--- config.mk ---
export PLATFORM = asap7
export DESIGN_NAME = apb_initiator
export DESIGN_NICKNAME = d
export VERILOG_FILES = /design/src/rtl/apb_pkg.sv /design/src/rtl/apb_initiator.sv
export SDC_FILE = /design/constraint.sdc
export NUM_CORES = 1
export LEC_CHECK = 0
export BUFFER_PORTS_ARGS = -buffer_cell BUFx4_ASAP7_75t_R
export CAP_MARGIN = 20
export CORE_MARGIN = 1
export CORE_UTILIZATION = 40
export CORNER = BC
export CTS_CLUSTER_DIAMETER = 30
export CTS_CLUSTER_SIZE = 8
export DETAILED_ROUTE_END_ITERATION = 8
export GPL_TIMING_DRIVEN = 1
export PLACE_DENSITY = 0.77
export SETUP_SLACK_MARGIN = 10.0
export SLEW_MARGIN = 20
export SYNTH_ARGS = -nofsm -noshare
export SYNTH_HDL_FRONTEND = slang
export SYNTH_SLANG_ARGS = --single-unit
--- constraint.sdc ---
# times in ps, capacitances in fF
create_clock -name clk -period 230 [get_ports clk]
set_clock_uncertainty 15 [all_clocks]
set_input_delay 46 -clock clk [delete_from_list [all_inputs] [get_ports clk]]
set_output_delay 46 -clock clk [all_outputs]
set_load 1 [all_outputs]
--- src/rtl/apb_pkg.sv ---
// apb_pkg: shared definitions for the APB initiator.
//   apb_state_e   - initiator FSM state encoding (IDLE/SETUP/ACCESS/RESP)
//   APB_ADDR_W    - default PADDR/req_addr width
//   APB_DATA_W    - default data width
//   APB_TIMEOUT   - default ACCESS-phase abort limit (used with APB_INIT_TIMEOUT_EN)
package apb_pkg;

    localparam int APB_ADDR_W  = 13;
    localparam int APB_DATA_W  = 32;
    localparam int APB_TIMEOUT = 1023;

    typedef enum logic [1:0] {
        ST_IDLE   = 2'd0,
        ST_SETUP  = 2'd1,
        ST_ACCESS = 2'd2,
        ST_RESP   = 2'd3
    } apb_state_e;

endpackage

--- src/rtl/apb_initiator.sv ---
// apb_initiator: single-outstanding APB initiator. Turns a valid/ready request
// into one APB SETUP/ACCESS transfer and returns a valid/ready response.
//
// Ports
//   clk, reset_n                      clock, async active-low reset
//   req_valid/req_ready               request handshake (accepted only in IDLE)
//   req_write, req_addr, req_wdata    request fields, latched on accept
//   rsp_valid/rsp_ready               response handshake
//   rsp_rdata, rsp_err                read data (0 on writes/errors), error flag
//   PSEL, PENABLE, PWRITE, PADDR, PWDATA   APB request signals
//   PRDATA, PREADY, PSLVERR                APB completer signals
//
// Build option
//   APB_INIT_TIMEOUT_EN - abort an ACCESS phase that waits TIMEOUT PREADY=0
//                         cycles; the response then carries rsp_err=1.
//
// state  | meaning
// IDLE   | ready for a request, APB bus idle
// SETUP  | PSEL=1, PENABLE=0 for one cycle
// ACCESS | PSEL=1, PENABLE=1 until PREADY (or timeout)
// RESP   | response held until rsp_ready
module apb_initiator
    import apb_pkg::*;
#(
    parameter int ADDR_W  = APB_ADDR_W,
    parameter int DATA_W  = APB_DATA_W,
    parameter int TIMEOUT = APB_TIMEOUT
) (
    input  logic              clk,
    input  logic              reset_n,
    input  logic              req_valid,
    output logic              req_ready,
    input  logic              req_write,
    input  logic [ADDR_W-1:0] req_addr,
    input  logic [DATA_W-1:0] req_wdata,
    output logic              rsp_valid,
    input  logic              rsp_ready,
    output logic [DATA_W-1:0] rsp_rdata,
    output logic              rsp_err,
    output logic              PSEL,
    output logic              PENABLE,
    output logic              PWRITE,
    output logic [ADDR_W-1:0] PADDR,
    output logic [DATA_W-1:0] PWDATA,
    input  logic [DATA_W-1:0] PRDATA,
    input  logic              PREADY,
    input  logic              PSLVERR
);

    apb_state_e        state_q, state_d;
    logic              pwrite_q, pwrite_d;
    logic [ADDR_W-1:0] paddr_q, paddr_d;
    logic [DATA_W-1:0] pwdata_q, pwdata_d;
    logic [DATA_W-1:0] rdata_q, rdata_d;
    logic              err_q, err_d;

`ifdef APB_INIT_TIMEOUT_EN
    localparam int CNT_W = $clog2(TIMEOUT + 1);
    logic [CNT_W-1:0] cnt_q, cnt_d, cnt_inc;
    assign cnt_inc = cnt_q + 1'b1;
`endif

    // Bus strobes decode straight from the state register so that an
    // asynchronous reset drops them immediately.
    assign req_ready = (state_q == ST_IDLE);
    assign rsp_valid = (state_q == ST_RESP);
    assign PSEL      = (state_q == ST_SETUP) || (state_q == ST_ACCESS);
    assign PENABLE   = (state_q == ST_ACCESS);
    assign PWRITE    = pwrite_q;
    assign PADDR     = paddr_q;
    assign PWDATA    = pwdata_q;
    assign rsp_rdata = rdata_q;
    assign rsp_err   = err_q;

    always_comb begin
        state_d  = state_q;
        pwrite_d = pwrite_q;
        paddr_d  = paddr_q;
        pwdata_d = pwdata_q;
        rdata_d  = rdata_q;
        err_d    = err_q;
`ifdef APB_INIT_TIMEOUT_EN
        cnt_d    = cnt_q;
`endif
        unique case (state_q)
            ST_IDLE: begin
                if (req_valid) begin
                    pwrite_d = req_write;
                    paddr_d  = req_addr;
                    pwdata_d = req_wdata;
                    state_d  = ST_SETUP;
                end
            end
            ST_SETUP: begin
`ifdef APB_INIT_TIMEOUT_EN
                cnt_d   = '0;
`endif
                state_d = ST_ACCESS;
            end
            ST_ACCESS: begin
                if (PREADY) begin
                    // Error responses never carry read data.
                    rdata_d = (pwrite_q || PSLVERR) ? '0 : PRDATA;
                    err_d   = PSLVERR;
                    state_d = ST_RESP;
                end
`ifdef APB_INIT_TIMEOUT_EN
                // cnt_inc counts this cycle too, so the abort lands on the
                // TIMEOUT-th stalled ACCESS cycle.
                else if (cnt_inc == CNT_W'(TIMEOUT)) begin
                    rdata_d = '0;
                    err_d   = 1'b1;
                    state_d = ST_RESP;
                end else begin
                    cnt_d = cnt_inc;
                end
`endif
            end
            ST_RESP: begin
                if (rsp_ready) begin
                    state_d = ST_IDLE;
                end
            end
            default: state_d = ST_IDLE;
        endcase
    end

    always_ff @(posedge clk or negedge reset_n) begin
        if (!reset_n) begin
            state_q  <= ST_IDLE;
            pwrite_q <= 1'b0;
            paddr_q  <= '0;
            pwdata_q <= '0;
            rdata_q  <= '0;
            err_q    <= 1'b0;
`ifdef APB_INIT_TIMEOUT_EN
            cnt_q    <= '0;
`endif
        end else begin
            state_q  <= state_d;
            pwrite_q <= pwrite_d;
            paddr_q  <= paddr_d;
            pwdata_q <= pwdata_d;
            rdata_q  <= rdata_d;
            err_q    <= err_d;
`ifdef APB_INIT_TIMEOUT_EN
            cnt_q    <= cnt_d;
`endif
        end
    end

endmodule

# After elaboration in Yosys (flattened, before gate mapping)
# Index checks and enable logic that the tools add are counted.
# classes
eq_ne,6
reduce_logical,6
n_mux,5
# op_table
operator,count
$mux W32,1
$pmux W2 S4,1
$mux W2,3
$eq A2 B2 Y1 const B,2
$ne A2 B1 Y1 const B,2
$reduce_and A2 Y1,2
$reduce_and A3 Y1,1
$eq A2 B1 Y1 const B,1
$logic_not A2 Y1,1
$logic_or A1 B1 Y1,2
$ne A2 B2 Y1 const B,1
# totals
input_bits,84
out_inout_bits,83
regBits,81
elab_cells,23

# Depth between registers and ports, before layout
# Gate-level depths: netlist (run 1).
# logic_depth
depth_word,3
ltp_mapped,6
depth_no_buf,3

# Worst setup path before layout (run 1)
# No wires, ideal clock.
# synth_timing
kind,register to output
start,register state_q[0]
end,output port PSEL
slack_ps,49.1
stages_incl_launch_ff,5
n_path_buf,3
t_arrival_ps,119.9
required_time_ps,169.0
path_cell_list,DFFASRHQNx1 -> BUFx3 -> BUFx6f -> BUFx3 -> XOR2x2
# synth_between
elab_chain_len,2
elab_cells_between_ends,3
cone_classes,2 x eq/ne; 1 x reduce/logical
# synth_rtl
element,line,source
from (decl),apb_initiator.sv:50,"apb_state_e state_q, state_d;"
from (signal assigned),apb_initiator.sv:140,state_q <= state_d;
$eq A2 B1 Y1 or $eq A2 B2 Y1 (tied branches),apb_initiator.sv:67,assign PSEL = (state_q == ST_SETUP) || (state_q == ST_ACCESS);
$logic_or A1 B1 Y1 *,apb_initiator.sv:67,
to (decl),apb_initiator.sv:40,"output logic PSEL,"
# Every way passes the cells marked *; elsewhere a longest branch is shown, timed or not.

# Worst setup path in the final report (run 1)
# Ends and elaborated chain as after synthesis.

==> results.py, run 1 <==
metrics = {
    "hold_path": {
        "hold_class": "in2reg",
    },
    "cells_and_area": {
        "area_growth_pct": 44.5,
        "utilization": 0.590,
        "drive_above_1_share": 0.467,
        "fin_nets": 780,
        "fill_cells": 694,
        "insertedDiodeCount": 0,
    },
    "critical_path": {
        "cp_common_cell": "BUFx6f",
        "path_max_fanout": 5,
        "crit_path_cell_trace": "BUFx6f > XOR2x2 > BUFx6f",
        "crit_required_ps": 169,
        "critPathArrivalTime_ps": 157,
        "cpMaxStageDelayCell": "DFFASRHQNx1",
        "critical_path.endpoint_type": "primary output",
        "critPathKind": "reg2out",
        "cp_top_family": "flip-flops",
        "max_stage_delay_ps": 51,
        "cp_num_buf_inv": 2,
        "worst_setup_path_start_kind": "flip-flop",
    },
    "timing": {
        "rsz0062_at_grt": "true",
        "max_slew_margin": 0.777,
        "tightest_slew_ps": 71.5,
        "layout_min_cycle_time_ps": 218,
        "finalSetupViolCount": 0,
        "fin_setup_tns_ps": 0,
        "timing.final.crit_share": 0.948,
        "hold_viol": 0,
        "final-max-slew-violation-count": 0,
        "fmaxAchievable_mhz": 4590,
    },
    "cts": {
        "cts_inserted_buffers": 9,
        "clock_path_buffers": 2,
        "clock-sinks": 81,
        "cts.clk_slew.worst_paths_ps": 19,
        "insertion_delay_ps": 48,
        "root_buffer": "BUFx4",
        "h-tree-depth": 3,
        "cts_tree": "built",
    },
    "die": {
        "coreArea_um2": 150,
        "die_area_um2": 206,
        "io_pins": 167,
        "fp.dieW_um": 14.4,
        "initial_core_util": 0.408,
        "rows": 45,
        "dieHeight_um": 14.4,
    },
    "placed_design": {
        "gp_congestion": 0.572,
        "dp_hpwl_mm": 1.10,
        "numPortBuffers": 166,
    },
    "synthesis": {
        "syn_area_per_cell_um2": 0.154,
        "synth.cell_area_um2": 61.0,
        "ys_seq_elements": 81,
        "yosysUniqueCellTypes": 21,
        "yosysSeqAreaShare": 0.503,
        "yosysWarnings": 1,
        "postSynthCellCount": 397,
    },
    "pwr": {
        "p_leak_nw": 41.3,
        "vdd_drop_max_mv": 6.97,
        "powerDensity_nw_per_um2": 36600,
    },
    "flow_run": {
        "cap_viol_max_count": 0,
    },
    "detailed_routing": {
        "drc_errors": 0,
        "via_count": 4769,
        "firstDrtPassIters": 3,
        "ant_nets": 0,
        "wl_per_cell_um": 1.87,
        "routed_via_density": 6.04,
        "drt_wl_total_mm": 1.48,
        "drt_first_iter_violations": 112,
    },
    "global_routing": {
        "grt_max_degree": 37,
        "groute.usage.overall": 0.0889,
        "grt-ovfl-total": 0,
        "grt_first_pass_wirelength_mm": 2.34,
        "grt_pass1_vias": 4608,
    },
    "outcome": {
        "status": "completed",
    },
}
layer usage:
metal	routed length [um]	part of all wire	global-route usage
M7	0	0	0
M6	0	0	0
M5	58	0.039	0.0321
M4	221	0.15	0.0520
M3	668	0.45	0.162
M2	526	0.36	0.194
worst register-to-register path, stage by stage, from the launching register on:
cell         delay, ps
DFFASRHQNx1         45
BUFx3               20
BUFx3               14
AND3x4              30
BUFx6f              44
NOR2x1              15
AO21x1              13
power breakdown:
group	internal [W]	leakage, nW	switching [W]
sequential	0.000930	9.42	0.000161
clock	0.000111	1.08	0.000198
combinational	0.00109	30.8	0.000740
path summary, 6_finish.rpt:
check / start / end / slack (ps) / cells after the start
max: state_q[0]$_DFFE_PN0P_ / PSEL / 12 / 3
min: rsp_ready / state_q[1]$_DFFE_PN0P_ / 3 / 3
max reg2reg: state_q[1]$_DFFE_PN0P_ / PWDATA[10]$_DFFE_PN0P_ / 21 / 6
min reg2reg: rsp_err$_DFFE_PN0P_ / rsp_err$_DFFE_PN0P_ / 33 / 2
max in group asynchronous: reset_n / PADDR[0]$_DFFE_PN0P_ / 139 / 3
min in group asynchronous: reset_n / rsp_rdata[19]$_DFFE_PN0P_ / 4 / 2
cells in the mapped netlist, drive strengths merged:
library cell,n,area (um2)
INV,82,3.62
DFFASRHQN,81,30.7
AO21,48,4.21
NOR2,47,4.11
AND3,33,3.00
BUF,33,3.66
AO31,32,7.46
OA21,32,3.27
AND2,3,0.262
AND4,1,0.102
AO22,1,0.131
AOI21,1,0.117
NAND3,1,0.160
TIEHI,1,0.0437
XOR2,1,0.160
per-stage QoR:
stage	worst slack (ps)	instance area (um2)	hold WS [ps]	total power [W]	instances
after floorplan	49.1	64.5	14.1	0.00224	477
after global placement	34.8	82.5	33.1	0.00285	719
after detailed placement	32.2	82.5	32.8	0.00287	719
after CTS	9.02	88.0	0.282	0.00324	788
after global routing	5.54	88.2	0.148	0.00334	790
final	12.0	88.2	3.34	0.00323	790
cells in the final DEF (no fill, tap or decap):
cell	instances
BUFx6f	8
XOR2x2	1
AND4x1	1
TIEHIx1	81
AO21x2	1
INVx1	81
INVx4	3
DFFASRHQNx1	81
AOI21x1	1
AND2x2	3
OA21x2	32
AND3x1	32
NOR2x1	47
AND3x4	1
AO31x2	32
NAND3x1	1
BUFx4	174
AO22x1	1
INVx3	2
INVx5	2
BUFx3	20
AO21x1	47
BUFx2	48
cell families after synthesis:
kind of cell | Yosys count | share of synthesized area
AND/OR/NAND/NOR | 85 | 0.125
XOR/XNOR | 1 | 0.00263
AO/OA/AOI/OAI | 114 | 0.249
other | 1 | 0.000717
buffers and inverters | 115 | 0.119
flip-flops | 81 | 0.503
state kept, by name (all words and copies together), names as in the netlist:
| name | flops |
|---|---|
| PWDATA | 32 |
| rsp_rdata | 32 |
| PADDR | 13 |
| state_q | 2 |
| PWRITE | 1 |
| rsp_err | 1 |
cell type report:
cell class	instances	area (um2)	area share
Clock buffer	9	0.919	0.0104
Timing Repair Buffer	241	23.3	0.264
Multi-Input combinational cell	200	23.0	0.261
Clock inverter	6	0.525	0.00595
Tie cell	81	3.54	0.0402
Tap cell	90	2.62	0.0298
Inverter	82	3.63	0.0412
Sequential cell	81	30.7	0.348
timing repair:
action                                  CTS  global route
hold endpoints to repair                 78             1
pin swaps                                 1             1
endpoints found under the setup margin    4             4
hold buffers                             47             1
gates resized for setup                   3             0
cloned                                    0             0
setup buffers                             7             1
(Power assumes the default switching activity.)
==> run 2: changes to the inputs <==
--- a/config.mk
+++ b/config.mk
@@ -5,6 +5,7 @@
 export SDC_FILE = /design/constraint.sdc
 export NUM_CORES = 1
 export LEC_CHECK = 0
+export ABC_AREA = 1
 export BUFFER_PORTS_ARGS = -buffer_cell BUFx4_ASAP7_75t_R
 export CAP_MARGIN = 20
 export CORE_MARGIN = 1
@@ -20,3 +21,4 @@
 export SYNTH_ARGS = -nofsm -noshare
 export SYNTH_HDL_FRONTEND = slang
 export SYNTH_SLANG_ARGS = --single-unit
+export TNS_END_PERCENT = 1
==> run 2 against run 1 <==
Net effect: sequential share of layout area fell by 1.1 points; global-route usage down 0.36 points; fmax is 0.12% higher; routed wire length fell by 2.8%; critical endpoint unchanged.
==> results.py, run 2 <==
metrics = {
    "critical_path": {
        "path_max_fanout": 2,
        "cpMaxStageDelayCell": "DFFASRHQNx1",
        "cp_top_family": "flip-flops",
        "critPathKind": "reg2out",
        "cp_num_buf_inv": 3,
        "max_stage_delay_ps": 45,
        "critPathArrivalTime_ps": 157,
        "worst_setup_path_start_kind": "flip-flop",
        "startpoint": "state_q[0]$_DFFE_PN0P_",
        "crit_path_cell_trace": "BUFx3 > XNOR2x2 > INVx2 > BUFx4",
        "crit_required_ps": 169,
        "critical_path.endpoint_type": "primary output",
        "regToRegStartpoint": "state_q[1]$_DFFE_PN0P_",
    },
    "pwr": {
        "vdd_drop_max_mv": 6.83,
        "powerDensity_nw_per_um2": 29800,
        "seqPwrFrac": 0.309,
        "intPower_w": 0.00163,
        "clock_power_share": 0.116,
        "comb_power_share": 0.575,
        "p_sw_w": 0.00108,
        "p_sw_frac": 0.399,
        "p_leak_nw": 42.2,
    },
    "cells_and_area": {
        "insertedDiodeCount": 0,
        "layout_commonest_cell": "BUFx4",
        "fin_nets": 844,
        "layout_common_cells": "BUFx4 (174), OAI21x1 (159), INVx1 (128)",
        "area_growth_pct": 46.0,
        "drive_above_1_share": 0.360,
        "instances_no_fill": 853,
    },
    "timing": {
        "max_slew_margin": 0.627,
        "tightest_slew_ps": 119,
        "fin_setup_tns_ps": 0,
        "final-max-slew-violation-count": 0,
        "timing.final.ws_setup_ps": 12.3,
        "finalSetupViolCount": 0,
        "timing.final.crit_share": 0.947,
        "layout_min_cycle_time_ps": 218,
        "rsz0062_at_grt": "true",
        "fmaxAchievable_mhz": 4590,
        "hold_viol": 0,
    },
    "detailed_routing": {
        "via_count": 4976,
        "ant_nets": 0,
        "drc_errors": 0,
        "wl_per_cell_um": 1.68,
        "firstDrtPassIters": 3,
        "drt_wl_total_mm": 1.43,
        "routed_via_density": 5.83,
        "drt_first_iter_violations": 64,
    },
    "synthesis": {
        "synth.cell_area_um2": 62.4,
        "postSynth.asyncResetShare": 1.00,
        "synthTopCellsByArea": "DFFASRHQNx1 (49%), OAI21x1 (30%), INVx1 (9.2%)",
        "postSynthCellCount": 446,
        "yosysWarnings": 1,
        "ys_seq_elements": 81,
        "yosys.area.top_type": "DFFASRHQNx1",
        "synth_top_area_frac": 0.492,
        "synth_common_cells": "OAI21x1 (159), INVx1 (131), DFFASRHQNx1 (81)",
        "yosysUniqueCellTypes": 17,
        "yosysMostFrequentCell": "OAI21x1",
        "yosysSeqAreaShare": 0.492,
        "syn_area_per_cell_um2": 0.140,
        "ys.flop_type": "DFFASRHQNx1",
    },
    "hold_path": {
        "hold_start": "PRDATA[14]",
        "hold_class": "in2reg",
    },
    "global_routing": {
        "groute.usage.overall": 0.0853,
        "grt-ovfl-total": 0,
        "grt_first_pass_wirelength_mm": 2.30,
        "grt_max_degree": 48,
        "grt_pass1_vias": 4846,
    },
    "placed_design": {
        "dp_hpwl_mm": 1.07,
        "numPortBuffers": 166,
        "dp.cells": 770,
        "dp_slack_ps": 42.0,
        "gp_congestion": 0.571,
    },
    "die": {
        "die_area_um2": 210,
        "initial_core_util": 0.414,
        "rows": 45,
        "fp.dieW_um": 14.5,
        "io_pins": 167,
        "coreArea_um2": 151,
        "dieHeight_um": 14.5,
    },
    "flow_run": {
        "cap_viol_max_count": 0,
    },
    "cts": {
        "insertion_delay_ps": 47,
        "cts_inserted_buffers": 9,
        "cts_tree": "built",
        "clock_path_buffers": 2,
        "h-tree-depth": 3,
        "root_buffer": "BUFx4",
        "clock-sinks": 81,
        "cts.clk_slew.worst_paths_ps": 17,
    },
    "outcome": {
        "status": "completed",
    },
}
[run 2: cell types whose count changed after synthesis, sizes merged, moves of 3 or more]
cell and delta:
INV +51, AO31 -32, NOR2 -42, OAI21 +159, NAND2 +37, AND2 -3
AO21 -47, BUF -6, AND3 -33, OA21 -32
[run 2: worst paths after layout]
| check | to | slack, ps | cells after the start |
|---|---|---|---|
| hold reg to reg | rsp_rdata[18]$_DFFE_PN0P_ | 30 | 3 |
| max in group asynchronous | rsp_rdata[6]$_DFFE_PN0P_ | 128 | 3 |
| hold / removal | rsp_rdata[14]$_DFFE_PN0P_ | 3 | 3 |
| setup / recovery | PSEL | 12 | 4 |
| min in group asynchronous | rsp_rdata[3]$_DFFE_PN0P_ | 3 | 2 |
| setup reg to reg | PADDR[12]$_DFFE_PN0P_ | 37 | 6 |
[run 2: area by class of cell]
| cell class | instances | area (um2) |
|---|---|---|
| clock buffers | 14 | 1.49 |
| fillers | 776 | 59.8 |
| inverters | 133 | 5.92 |
| multi-input cells | 204 | 22.9 |
| flip-flops and latches | 81 | 30.7 |
| well taps | 90 | 2.62 |
| tie cells | 81 | 3.54 |
| repair buffers | 250 | 24.0 |
[run 2: cells by family (layout without fill, tap and decap cells)]
| group | count (synthesis) | in the layout | share of synthesized area |
|---|---|---|---|
| and+or+nand+nor | 42 | 42 | 0.0626 |
| AOI/OAI and AO/OA | 161 | 161 | 0.300 |
| buffers and inverters | 160 | 397 | 0.142 |
| DFF | 81 | 81 | 0.492 |
| xor gates and xnor gates | 1 | 1 | 0.00257 |
| other | 1 | 81 | 0.000701 |
[run 2: power groups by stage]
stage / registers [W] / clock network (W) / logic (W)
floorplan: 0.000850 / 0 / 0.000997
CTS: 0.000844 / 0.000320 / 0.00153
global placement: 0.000864 / 0 / 0.00146
detailed placement: 0.000868 / 0 / 0.00148
global route: 0.000848 / 0.000334 / 0.00164
finish: 0.000839 / 0.000315 / 0.00156
[run 2: worst reg2reg max path, stage delays in order, from the launching register on]
cell,delay [ps]
DFFASRHQNx1,48
BUFx6f,20
NAND2x2,13
BUFx3,15
BUFx6f,31
OAI21x1,31
OAI21x1,8
[run 2: per-layer routing]
layer	global-route usage	share of wire	routed length, um	vias to the layer above
M7	0	0	0	-
M5	0.0352	0.049	70	0
M3	0.161	0.47	668	351
M6	0	0	0	0
M2	0.184	0.36	514	2655
M1	-	-	-	1886
M4	0.0400	0.12	179	84
[run 2: repair_timing]
| action | 4_1_cts | 5_1_grt |
|---|---|---|
| hold buffers | 48 | 14 |
| setup endpoints to repair | 3 | 4 |
| setup buffers | 3 | 4 |
| resized for setup | 1 | 3 |
| endpoints found under the hold margin | 62 | 14 |
| pin swaps | 1 | 1 |
[run 2: stage by stage]
stage / hold slack (ps) / cell area (um2) / power [W] / utilization
after floorplan: 14.1 / 65.9 / 0.00185 / -
after global placement: 29.3 / 84.3 / 0.00232 / 0.559
after detailed placement: 29.7 / 84.3 / 0.00234 / 0.559
after CTS: 0.899 / 89.6 / 0.00270 / 0.594
after global routing: -0.123 / 91.1 / 0.00282 / 0.604
final: 3.14 / 91.1 / 0.00272 / 0.604
